`config.mk`:
```
export PLATFORM = ihp-sg13g2
export DESIGN_NAME = fifo_sum_ctrl
export DESIGN_NICKNAME = d
export VERILOG_FILES = /design/src/rtl/fifo_sum_ctrl_pkg.sv /design/src/rtl/fifo_sum_ctrl_sync_fifo.sv /design/src/rtl/fifo_sum_ctrl.sv
export SDC_FILE = /design/constraint.sdc
export NUM_CORES = 1
export LEC_CHECK = 0
export ABC_CLOCK_PERIOD_IN_PS = 2500
export BUFFER_PORTS_ARGS = -buffer_cell sg13g2_buf_2
export CORE_MARGIN = 20
export CORE_UTILIZATION = 60
export CTS_CLUSTER_SIZE = 5
export DETAILED_ROUTE_END_ITERATION = 8
export PLACE_DENSITY_LB_ADDON = 0.15
export REMOVE_ABC_BUFFERS = 1
export SLEW_MARGIN = 20
export SYNTH_ARGS = -nofsm -noshare
export SYNTH_HDL_FRONTEND = slang
export SYNTH_HIERARCHICAL = 1
export SYNTH_SLANG_ARGS = --single-unit
```
`constraint.sdc`:
```
create_clock -name sys_clk -period 2.5 [get_ports sys_clk]
set_clock_uncertainty 0.15 [all_clocks]
set_input_delay 0.5 -clock sys_clk [delete_from_list [all_inputs] [get_ports sys_clk]]
set_output_delay 0.5 -clock sys_clk [all_outputs]
set_load 0.01 [all_outputs]
```
`src/rtl/fifo_sum_ctrl_pkg.sv`:
```
// Shared constants and types for the FIFO-sum controller slice.
package fifo_sum_ctrl_pkg;

    localparam int unsigned BYTE_W           = 8;
    localparam int unsigned SUM_W            = 10;
    localparam int unsigned DEF_COLS         = 50;
    localparam int unsigned DEF_ROWS         = 50;
    localparam int unsigned DEF_FIFO_DEPTH   = 64;
    localparam int unsigned STB_TO_SUM_LAT   = 3;

    typedef enum logic [1:0] {
        ROW_FILL_A,
        ROW_FILL_B,
        ROW_SUM
    } row_phase_e;

endpackage

```
`src/rtl/fifo_sum_ctrl_sync_fifo.sv`:
```
// Single-clock FIFO with registered read data and occupancy-based full/empty.
module sync_fifo #(
    parameter int unsigned WIDTH = 8,
    parameter int unsigned DEPTH = 64
) (
    input  logic             clk,
    input  logic             rst_n,
    input  logic             wr_en,
    input  logic [WIDTH-1:0] din,
    input  logic             rd_en,
    output logic [WIDTH-1:0] dout,
    output logic             full,
    output logic             empty
);

    localparam int unsigned AW = (DEPTH > 1) ? $clog2(DEPTH) : 1;
    localparam int unsigned CW = $clog2(DEPTH + 1);

    logic [WIDTH-1:0] mem_q [DEPTH];
    logic [AW-1:0]    wr_ptr_q, wr_ptr_d;
    logic [AW-1:0]    rd_ptr_q, rd_ptr_d;
    logic [CW-1:0]    cnt_q, cnt_d;
    logic [WIDTH-1:0] dout_q, dout_d;
    logic             do_wr, do_rd;

    function automatic logic [AW-1:0] ptr_inc(input logic [AW-1:0] p);
        return (p == AW'(DEPTH - 1)) ? '0 : p + 1'b1;
    endfunction

    assign full  = (cnt_q == CW'(DEPTH));
    assign empty = (cnt_q == '0);
    assign dout  = dout_q;

    // Requests against full/empty are dropped so pointers never move illegally.
    always_comb begin
        do_wr    = wr_en && !full;
        do_rd    = rd_en && !empty;
        wr_ptr_d = do_wr ? ptr_inc(wr_ptr_q) : wr_ptr_q;
        rd_ptr_d = do_rd ? ptr_inc(rd_ptr_q) : rd_ptr_q;
        cnt_d    = cnt_q + CW'(do_wr) - CW'(do_rd);
        dout_d   = do_rd ? mem_q[rd_ptr_q] : dout_q;
    end

    always_ff @(posedge clk) begin
        if (do_wr) begin
            mem_q[wr_ptr_q] <= din;
        end
    end

    always_ff @(posedge clk or negedge rst_n) begin
        if (!rst_n) begin
            wr_ptr_q <= '0;
            rd_ptr_q <= '0;
            cnt_q    <= '0;
            dout_q   <= '0;
        end else begin
            wr_ptr_q <= wr_ptr_d;
            rd_ptr_q <= rd_ptr_d;
            cnt_q    <= cnt_d;
            dout_q   <= dout_d;
        end
    end

endmodule

```
`src/rtl/fifo_sum_ctrl.sv`:
```
// Turns the UART byte stream into rows and emits 3-row column sums via two row FIFOs.
module fifo_sum_ctrl
    import fifo_sum_ctrl_pkg::*;
#(
    parameter int unsigned COLS       = DEF_COLS,
    parameter int unsigned ROWS       = DEF_ROWS,
    parameter int unsigned FIFO_DEPTH = DEF_FIFO_DEPTH
) (
    input  logic              sys_clk,
    input  logic              rst_n,
    input  logic              rx_valid,
    input  logic [BYTE_W-1:0] rx_data,
    output logic              sum_valid,
    output logic [SUM_W-1:0]  sum_data
);

    localparam int unsigned COL_W = (COLS > 1) ? $clog2(COLS) : 1;
    localparam int unsigned ROW_W = (ROWS > 1) ? $clog2(ROWS) : 1;
    localparam logic [COL_W-1:0] COL_LAST = COL_W'(COLS - 1);
    localparam logic [ROW_W-1:0] ROW_LAST = ROW_W'(ROWS - 1);

    if (FIFO_DEPTH < COLS) begin : g_depth_check
        $error("fifo_sum_ctrl: FIFO_DEPTH must be >= COLS");
    end

    logic              rv_meta_q, rv_prev_q;
    logic              byte_stb_q, byte_stb_d;
    logic [BYTE_W-1:0] byte_reg_q, byte_reg_d;
    logic [COL_W-1:0]  col_cnt_q, col_cnt_d;
    logic [ROW_W-1:0]  row_cnt_q, row_cnt_d;
    logic              rd_pend_q, rd_pend_d;
    logic              last_row_q, last_row_d;
    logic              sum_valid_q, sum_valid_d;
    logic [SUM_W-1:0]  sum_data_q, sum_data_d;
    row_phase_e        phase;

    logic              wr_a, wr_b, rd_en;
    logic [BYTE_W-1:0] din_a, din_b, dout_a, dout_b;
    logic              fifo_a_full, fifo_a_empty, fifo_b_full, fifo_b_empty;

    always_comb begin
        byte_stb_d = rv_meta_q && !rv_prev_q;
        byte_reg_d = byte_stb_d ? rx_data : byte_reg_q;

        col_cnt_d = col_cnt_q;
        row_cnt_d = row_cnt_q;
        if (byte_stb_q) begin
            if (col_cnt_q == COL_LAST) begin
                col_cnt_d = '0;
                row_cnt_d = (row_cnt_q == ROW_LAST) ? '0 : row_cnt_q + 1'b1;
            end else begin
                col_cnt_d = col_cnt_q + 1'b1;
            end
        end

        if (row_cnt_q == '0) begin
            phase = ROW_FILL_A;
        end else if (row_cnt_q == ROW_W'(1)) begin
            phase = ROW_FILL_B;
        end else begin
            phase = ROW_SUM;
        end

        rd_en      = byte_stb_q && (phase == ROW_SUM);
        rd_pend_d  = rd_en;
        // Sampled alongside the read so the row counter can advance independently.
        last_row_d = (row_cnt_q == ROW_LAST);

        wr_a  = (byte_stb_q && (phase == ROW_FILL_A)) || (rd_pend_q && !last_row_q);
        wr_b  = (byte_stb_q && (phase == ROW_FILL_B)) || (rd_pend_q && !last_row_q);
        din_a = rd_pend_q ? dout_b : byte_reg_q;
        din_b = byte_reg_q;

        sum_valid_d = rd_pend_q;
        sum_data_d  = rd_pend_q ? SUM_W'(dout_a) + SUM_W'(dout_b) + SUM_W'(byte_reg_q)
                                : sum_data_q;
    end

    // Edge-detect registers reset high so an idle-high rx_valid yields no byte.
    always_ff @(posedge sys_clk or negedge rst_n) begin
        if (!rst_n) begin
            rv_meta_q   <= 1'b1;
            rv_prev_q   <= 1'b1;
            byte_stb_q  <= 1'b0;
            byte_reg_q  <= '0;
            col_cnt_q   <= '0;
            row_cnt_q   <= '0;
            rd_pend_q   <= 1'b0;
            last_row_q  <= 1'b0;
            sum_valid_q <= 1'b0;
            sum_data_q  <= '0;
        end else begin
            rv_meta_q   <= rx_valid;
            rv_prev_q   <= rv_meta_q;
            byte_stb_q  <= byte_stb_d;
            byte_reg_q  <= byte_reg_d;
            col_cnt_q   <= col_cnt_d;
            row_cnt_q   <= row_cnt_d;
            rd_pend_q   <= rd_pend_d;
            last_row_q  <= last_row_d;
            sum_valid_q <= sum_valid_d;
            sum_data_q  <= sum_data_d;
        end
    end

    assign sum_valid = sum_valid_q;
    assign sum_data  = sum_data_q;

    sync_fifo #(.WIDTH(BYTE_W), .DEPTH(FIFO_DEPTH)) u_fifo_a (
        .clk   (sys_clk),
        .rst_n (rst_n),
        .wr_en (wr_a),
        .din   (din_a),
        .rd_en (rd_en),
        .dout  (dout_a),
        .full  (fifo_a_full),
        .empty (fifo_a_empty)
    );

    sync_fifo #(.WIDTH(BYTE_W), .DEPTH(FIFO_DEPTH)) u_fifo_b (
        .clk   (sys_clk),
        .rst_n (rst_n),
        .wr_en (wr_b),
        .din   (din_b),
        .rd_en (rd_en),
        .dout  (dout_b),
        .full  (fifo_b_full),
        .empty (fifo_b_empty)
    );

    a_no_ovf_a: assert property (@(posedge sys_clk) disable iff (!rst_n) !(wr_a && fifo_a_full));
    a_no_ovf_b: assert property (@(posedge sys_clk) disable iff (!rst_n) !(wr_b && fifo_b_full));
    a_no_udf:   assert property (@(posedge sys_clk) disable iff (!rst_n)
                                 !(rd_en && (fifo_a_empty || fifo_b_empty)));

endmodule

```
==> results.yml, run 1 <==
placed_design:
  place_ws_ps: 31.2
  gp_congestion: 0.505
  port_buffers: 21
  place_hpwl_um: 134000
  dp.cells: 5046
  postPlaceCellArea_um2: 105000
timing:
  drv_fanout: 1
  tightest_slew_ps: 725
  timing.final.ws_setup_ps: 199
  finalCritPeriodShare_pct: 92.1
  period_minus_slack_ps: 2300
  rsz0062_at_grt: "false"
  drv_slew: 0
  fmax_mhz: 435
  finalSetupTns_ps: 0
  setup_viol: 0
  max_slew_margin_pct: 71.1
  hold_viol: 0
pwr:
  p_leak_uw: 3.74
  ir_drop_mv: 20.0
  power.density_nw_per_um2: 438
clocking:
  numCtsBuffers: 272
  h-tree-depth: 5
  cts_buffer_depth: 4
  path_clk_slew_ps: 20
  clock_latency_ps: 430
  tritoncts: "done"
  cts_root_buffer: "buf_16"
  cts_sinks: 1114
layout:
  final_util_pct: 72.3
  drive_above_1_share_pct: 8.89
  synthToLayoutAreaGrowth_pct: 18.9
  final_cell_count_no_fill: 5330
  finalNetCount: 5341
  design_area_um2: 117000
  diodes: 0
die:
  taps: 0
  die_height_um: 446
  io_pins: 22
  fp.dieW_um: 446
  dieArea_um2: 198000
  row_count: 106
  start_util_pct: 60.8
  core_area_um2: 162000
detailed_routing:
  via_per_inst: 6.11
  wl_per_cell_um: 34.5
  drt-total-wl_um: 184000
  route.detailed.drc: 0
  drtIter0Drc: 1827
  ant_nets: 0
  via_count: 32579
  firstDrtPassIters: 5
yosys:
  synthCells: 3911
  syn-cell-area_um2: 98700
  yosysWarnings: 5
  avgSynthCellArea_um2: 25.2
global_route:
  grt_util_all_layers_pct: 12.0
  antenna_found_initial: 0
  grt_max_degree: 17
  grt_pass1_vias: 35127
  grt_pass1_wl_um: 274000
  grt_overflow_total: 0
status:
  violations: "fanout limit"
  status: "finished with violations"
job:
  max_cap_violations: 0
hold_path:
  hp-class: "flip-flop to flip-flop"
worst_setup_path:
  crit_type: "flip-flop to flip-flop"
  crit_fanout: 6
  cp-start-kind: "flip-flop"
  arrival_ps: 2460
  critPathRequiredTime_ps: 2660
  cp-end-kind: "flip-flop"
-- cell usage in the layout, fill, tap and decap left out, types with 2 or more instances in the layout --
| master | count |
|---|---|
| a221oi_1 | 21 |
| nand3b_1 | 5 |
| inv_2 | 2 |
| a21oi_2 | 2 |
| nor3_2 | 5 |
| buf_4 | 14 |
| inv_1 | 22 |
| nand2_1 | 160 |
| nand2b_2 | 6 |
| nand2_2 | 4 |
| or4_1 | 5 |
| mux4_1 | 215 |
| and4_1 | 10 |
| mux2_1 | 1144 |
| o21ai_1 | 115 |
| buf_16 | 273 |
| dfrbpq_1 | 1114 |
| and3_1 | 6 |
| xnor2_1 | 56 |
| a21o_1 | 9 |
| nor2_1 | 139 |
| nor4_1 | 22 |
| nor2b_1 | 33 |
| buf_8 | 10 |
| nor4_2 | 4 |
| a22oi_1 | 37 |
| nor3_1 | 36 |
| buf_2 | 130 |
| and2_2 | 3 |
| nand4_1 | 18 |
| or3_1 | 4 |
| nand3_1 | 43 |
| tiehi | 1024 |
| xor2_1 | 14 |
| a21oi_1 | 47 |
| or2_1 | 15 |
| and2_1 | 35 |
| buf_1 | 404 |
| nor2_2 | 20 |
| nand2b_1 | 102 |
-- repair_timing --
action | 4_1_cts | 5_1_grt
endpoints found under the hold margin | 1 | 0
resized for setup | 0 | 4
endpoints found under the setup margin | 0 | 339
hold buffers | 1 | 0
setup buffers | 0 | 9
-- metrics by stage --
step / total power [uW] / hold slack (ps)
2_1_floorplan: 28300 / 43.1
3_3_place_gp: 29300 / 52.2
3_5_place_dp: 29300 / 57.4
4_1_cts: 51400 / 37.4
5_1_grt: 52600 / 33.9
6_report: 51400 / 60.9
-- registers in the layout (all words and copies together), names as in the netlist, 6 cells and up --
signal	cells
byte_reg_q	8
col_cnt_q	6
row_cnt_q	6
sum_data	10
u_fifo_a/cnt_q	7
u_fifo_a/dout	8
u_fifo_a/mem_q	512
u_fifo_a/rd_ptr_q	6
u_fifo_a/wr_ptr_q	6
u_fifo_b/cnt_q	7
u_fifo_b/dout	8
u_fifo_b/mem_q	512
u_fifo_b/rd_ptr_q	6
u_fifo_b/wr_ptr_q	6
-- critical path, stage by stage, from the launching register on --
cell and delay, ps:
dfrbpq_1 210, nor3_1 150, inv_1 60, nor3_1 120, nand2_1 100, o21ai_1 250, nand2b_1 150, nor2b_1 130
nand2_1 170, nor2_1 350, buf_8 190, mux2_1 160
-- layer usage --
layer	part of all wire (%)	wire (um)	vias to the layer above	global-route usage, %
Metal4	2.1	3940	31	0.0799
Metal1	-	-	16931	-
Metal2	49	90100	14992	26.7
Metal3	49	89400	625	21.4
Metal5	0.31	572	-	0.0651
-- power by group --
part	total, uW	switching [uW]	internal, uW
Sequential	26500	528	26000
Combinational	2720	1480	1230
Clock	22200	6390	15800
-- final cells by class --
class | count | area, um^2
clock inverters | 1 | 5.44
flip-flops and latches | 1114 | 54600
repair buffers | 559 | 4570
inverters | 23 | 129
clock buffers | 273 | 12400
tie cells | 1024 | 7430
multi-input cells | 2336 | 38300
fillers | 6341 | 45000
-- final timing paths --
check                        startpoint                    to  slack, ps  cells after the start
setup / recovery           row_cnt_q[2]  u_fifo_a/mem_q[7][7]        200                     11
hold / removal                rv_meta_q             rv_prev_q         60                      0
setup reg to reg           row_cnt_q[2]  u_fifo_a/mem_q[7][7]        200                     11
hold reg to reg               rv_meta_q             rv_prev_q         60                      0
max in group asynchronous         rst_n      u_fifo_a/dout[1]       1450                      3
min in group asynchronous         rst_n             sum_valid        180                      1
Note: power is estimated with default switching activity, not from simulation.
==> run 2: changes to the inputs <==
--- a/config.mk
+++ b/config.mk
@@ -5,6 +5,7 @@
 export SDC_FILE = /design/constraint.sdc
 export NUM_CORES = 1
 export LEC_CHECK = 0
+export ABC_AREA = 1
 export ABC_CLOCK_PERIOD_IN_PS = 2500
 export BUFFER_PORTS_ARGS = -buffer_cell sg13g2_buf_2
 export CORE_MARGIN = 20
@@ -18,3 +19,4 @@
 export SYNTH_HDL_FRONTEND = slang
 export SYNTH_HIERARCHICAL = 1
 export SYNTH_SLANG_ARGS = --single-unit
+export TNS_END_PERCENT = 1
==> results.yml, run 2 <==
global_route:
  grt_max_degree: 17
  metal2_usage_pct: 30.2
  grt_overflow_total: 0
  grt_pass1_vias: 45179
  grt_util_all_layers_pct: 13.4
  metal4_usage_pct: 0.137
  top_usage_layer: "Metal2"
  globalRoutemetal3Util_pct: 24.0
  antenna_found_initial: 0
  grt_pass1_wl_um: 318000
detailed_routing:
  ant_nets: 0
  firstDrtPassIters: 7
  drtIter0Drc: 2702
  wl_per_cell_um: 27.5
  via_per_inst: 5.95
  route.detailed.drc: 0
  drt-total-wl_um: 210000
  via_count: 45441
yosys:
  synthCells: 6141
  synth_comb_area_leader: "simple AND/OR/NAND/NOR gates"
  post-synth-top-count-cell: "nand2_1"
  synth-compound-area-share_pct: 13.9
  syn-cell-area_um2: 98500
  yosys-top-cells-count: "nand2_1, o21ai_1, dfrbpq_1"
  synth_cell_type_count: 31
  ys_seq_elements: 1114
  synth-simple-area-share_pct: 22.2
  synth_top_area_share_pct: 55.4
  synth_area_leader_cell: "dfrbpq_1"
  synth_xor_area_share_pct: 0.988
  yosysWarnings: 5
  avgSynthCellArea_um2: 16.0
  synthFlopType: "dfrbpq_1"
  synth.mux.area_fraction_pct: 0.0387
  synth.area.top_cells: "dfrbpq_1, nand2_1, o21ai_1"
  ys_seq_area_share_pct: 55.4
clocking:
  cts_buffer_depth: 4
  tritoncts: "done"
  numCtsBuffers: 272
  h-tree-depth: 5
  path_clk_slew_ps: 20
  cts_root_buffer: "buf_16"
  cts_sinks: 1114
  clock_latency_ps: 430
timing:
  drv_fanout: 1
  period_minus_slack_ps: 2300
  rsz0062_at_grt: "true"
  max_slew_margin_pct: 72.5
  holdWs_ps: 62.6
  finalCritPeriodShare_pct: 92.0
  drv_slew: 0
  hold_viol: 0
  tightest_slew_ps: 688
  setup_viol: 0
  fmax_mhz: 435
die:
  io_pins: 22
  die_height_um: 445
  start_util_pct: 60.7
  taps: 0
  fp.dieW_um: 445
  row_count: 106
  core_area_um2: 162000
  dieArea_um2: 198000
status:
  status: "finished with violations"
  violations: "fanout limit"
pwr:
  p_seq_share_pct: 51.1
  power.density_nw_per_um2: 437
  clock_power_share_pct: 43.0
  p_sw_uw: 8980
  swShare_pct: 17.4
  intPower_uw: 42800
  p_leak_uw: 3.53
  ir_drop_mv: 15.1
  combPwrFrac_pct: 5.9
layout:
  final_util_pct: 73.0
  design_area_um2: 118000
  diodes: 0
  synthToLayoutAreaGrowth_pct: 20.2
  drive_above_1_share_pct: 6.20
  finalNetCount: 7645
  mostFrequentLayoutCells: "nand2_1, o21ai_1, dfrbpq_1"
  layout_commonest_cell: "nand2_1"
job:
  max_cap_violations: 0
placed_design:
  gp_congestion: 0.479
  place_hpwl_um: 155000
  postPlaceCellArea_um2: 106000
  port_buffers: 21
worst_setup_path:
  crit_top_cell: "o21ai_1"
  worstPathCellList: "inv_1 > nand2_1 > nor3_1 > inv_1 > o21ai_1 > o21ai_1 > buf_1 > nor3_1 > buf_1 > nand2_1 > buf_2 > o21ai_1"
  crit_fanout: 8
  cp-end-kind: "flip-flop"
  cp-start-kind: "flip-flop"
  slowest_delay_ps: 290
  arrival_ps: 2440
  cp.depth: 12
  cp_slowest_cell: "nand2_1"
  worst-path-buf-inv: 5
  critical_path.top_delay_family: "buffers and inverters"
  critPathRequiredTime_ps: 2640
  r2r.worst_path.cells: 12
  crit_type: "flip-flop to flip-flop"
hold_path:
  hp-class: "flip-flop to flip-flop"
  worstHoldPathCells: 0
[run 2: worst paths after layout]
| kind | start | endpoint | slack (ps) |
|---|---|---|---|
| max in group asynchronous | rst_n | u_fifo_a/rd_ptr_q[2] | 1360 |
| setup / recovery | row_cnt_q[0] | u_fifo_a/mem_q[52][1] | 200 |
| hold / removal | rv_meta_q | rv_prev_q | 60 |
| setup reg to reg | row_cnt_q[0] | u_fifo_a/mem_q[52][1] | 200 |
| min in group asynchronous | rst_n | u_fifo_a/dout[7] | 350 |
| hold reg to reg | rv_meta_q | rv_prev_q | 60 |
[run 2: routing by layer]
| layer | routed length, um | up-vias |
|---|---|---|
| Metal2 | 99200 | 20810 |
| Metal3 | 102000 | 1402 |
| Metal4 | 8510 | 42 |
| Metal1 | - | 23187 |
| Metal5 | 496 | - |
[run 2: logic make-up after synthesis]
kind of cell           count (synthesis)
AND/OR/NAND/NOR                     2704
AO/OA/AOI/OAI                       1485
multiplexers                           2
other                                  2
XOR/XNOR                              67
flip-flops                          1114
buffers and inverters                767
[run 2: what timing repair did]
| item | 4_1_cts | 5_1_grt |
|---|---|---|
| hold buffers | 1 | 0 |
| setup buffers | 0 | 1 |
| setup endpoints to repair | 0 | 411 |
| gates resized for setup | 0 | 7 |
| hold endpoints to repair | 1 | 0 |
[run 2: cell type report]
cell class	instances	area, um^2
fill	7171	43800
multi-input combinational	4258	36500
inverter	140	777
sequential	1114	54600
tie	1024	7430
clock inverter	1	5.44
clock buffer	273	12400
timing repair buffer	824	6600
[run 2: per-stage QoR]
step / setup TNS, ps / total power, uW / setup slack (ps) / cells
floorplan: -42690 / 28200 / -2530 / 6536
global placement: 0 / 29400 / 74.8 / 7358
detailed placement: 0 / 29500 / 27.2 / 7358
CTS: 0 / 51700 / 28.7 / 7633
global route: -687 / 52900 / -45.8 / 7634
finish: 0 / 51700 / 201 / 7634
[run 2: power groups by stage]
stage	clock (uW)	sequential [uW]	combinational, uW
floorplan	0	26500	1760
global placement	0	26600	2860
detailed placement	0	26600	2930
CTS	22300	26400	2970
global route	23000	26500	3360
finish	22300	26400	3030
==> run 3: changes to the inputs <==
--- a/config.mk
+++ b/config.mk
@@ -12,7 +12,7 @@
 export CORE_UTILIZATION = 60
 export CTS_CLUSTER_SIZE = 5
 export DETAILED_ROUTE_END_ITERATION = 8
-export PLACE_DENSITY_LB_ADDON = 0.15
+export PLACE_DENSITY = 0.8
 export REMOVE_ABC_BUFFERS = 1
 export SLEW_MARGIN = 20
 export SYNTH_ARGS = -nofsm -noshare
==> results.yml, run 3 (synthesis results as in run 2) <==
clocking:
  path_clk_slew_ps: 20
  cts_root_buffer: "buf_16"
  h-tree-depth: 5
  cts_buffer_depth: 4
  cts_resized: 0
  numCtsBuffers: 272
  cts.hold.buffers_added: 0
  cts_sinks: 1114
  cts_setup_buffers: 0
  tritoncts: "done"
  clock_latency_ps: 430
worst_setup_path:
  slowest_delay_ps: 250
  critPathRequiredTime_ps: 2640
  arrival_ps: 2440
  r2r.worst_path.cells: 12
  cp_slowest_cell: "nand3_1"
  cp-start-kind: "flip-flop"
  cp-end-kind: "flip-flop"
  worstPathCellList: "inv_2 > nor2_1 > buf_1 > buf_1 > buf_1 > a21oi_1 > nand3_1 > nand3_1 > nand3_1 > a21oi_1 > nand3b_1 > nand2_1"
  crit_type: "flip-flop to flip-flop"
  crit_fanout: 8
die:
  die_height_um: 445
  start_util_pct: 60.7
  row_count: 106
  core_area_um2: 162000
  taps: 0
  dieArea_um2: 198000
  fp.dieW_um: 445
  io_pins: 22
timing:
  drv_slew: 0
  timing.final.ws_setup_ps: 204
  hold_viol: 0
  max_slew_margin_pct: 70.4
  period_minus_slack_ps: 2300
  finalSetupTns_ps: 0
  rsz0062_at_grt: "true"
  setup_viol: 0
  finalCritPeriodShare_pct: 91.8
  fmax_mhz: 436
  drv_fanout: 1
  tightest_slew_ps: 741
layout:
  design_area_um2: 118000
  mostFrequentLayoutCells: "nand2_1, o21ai_1, dfrbpq_1"
  synthToLayoutAreaGrowth_pct: 20.1
  finalNetCount: 7657
  diodes: 0
  final_cell_count_no_fill: 7646
  regArea_um2: 54600
  layout_commonest_cell: "nand2_1"
  multi_input_area_um2: 36500
  fillerInstances: 7009
  drive_above_1_share_pct: 5.94
detailed_routing:
  drtIter0Drc: 3224
  route.metal4.wl_um: 18400
  drt-total-wl_um: 213000
  wl_per_cell_um: 27.8
  wl_metal2_um: 106000
  firstDrtPassIters: 5
  via_count: 47009
  ant_nets: 0
  route.detailed.drc: 0
  dr_wl_metal3_um: 87500
  via_per_inst: 6.15
placed_design:
  port_buffers: 21
  place_ws_ps: 177
  place_hpwl_um: 154000
  postPlaceCellArea_um2: 106000
  gp_congestion: 0.535
  dp.cells: 7372
hold_path:
  hp-class: "flip-flop to flip-flop"
  worstHoldPathCells: 0
global_route:
  grt_pass1_vias: 45486
  grt_overflow_total: 0
  grt_pass1_wl_um: 322000
  antenna_found_initial: 0
  grt_max_degree: 17
  grt_util_all_layers_pct: 13.6
status:
  violations: "fanout limit"
  status: "finished with violations"
pwr:
  ir_drop_mv: 16.1
  power.density_nw_per_um2: 437
  power_uw: 51700
  p_leak_uw: 3.55
job:
  max_cap_violations: 0
==> run 3: critical path, delay by kind of cell (launching register included) <==
kind	cells	cell delay (ps)
and+or+nand+nor	6	940
DFF	1	210
AOI/OAI and AO/OA	2	180
buffers and inverters	4	680
==> run 3: through the flow <==
stage                     hold WS [ps]  utilization [%]
after floorplan                   43.1                -
after global placement            47.4             65.3
after detailed placement          52.6             65.3
after CTS                         28.5             72.9
after global routing              16.0             72.9
final                             62.4             72.9
==> run 3: report_power, final <==
part | switching (uW) | total, uW | internal (uW)
combinational | 2070 | 3010 | 942
clock | 6400 | 22200 | 15800
sequential | 504 | 26500 | 26000
total | 8980 | 51700 | 42700
==> run 3: area by class of cell <==
| class | count | share of cell area [%] |
|---|---|---|
| inverter | 140 | 0.657 |
| tie | 1024 | 6.29 |
| sequential | 1114 | 46.2 |
| multi-input combinational | 4258 | 30.9 |
| clock inverter | 1 | 0.00460 |
| timing repair buffer | 836 | 5.52 |
| clock buffer | 273 | 10.5 |
==> run 3: worst paths after layout <==
| path | endpoint | slack (ps) | from |
|---|---|---|---|
| hold / removal | rv_prev_q | 60 | rv_meta_q |
| min in group asynchronous | u_fifo_b/dout[6] | 230 | rst_n |
| hold reg to reg | rv_prev_q | 60 | rv_meta_q |
| max in group asynchronous | col_cnt_q[4] | 1300 | rst_n |
| setup reg to reg | u_fifo_b/dout[0] | 200 | u_fifo_b/rd_ptr_q[1] |
| setup / recovery | u_fifo_b/dout[0] | 200 | u_fifo_b/rd_ptr_q[1] |
==> run 3: metal layers <==
metal   track usage [%]  vias to the layer above  share of wire [%]
Metal3             20.4                     2083                 41
Metal1                -                    23201                  -
Metal5                0                        -               0.13
Metal4             1.40                       40                8.7
Metal2             34.1                    21685                 50
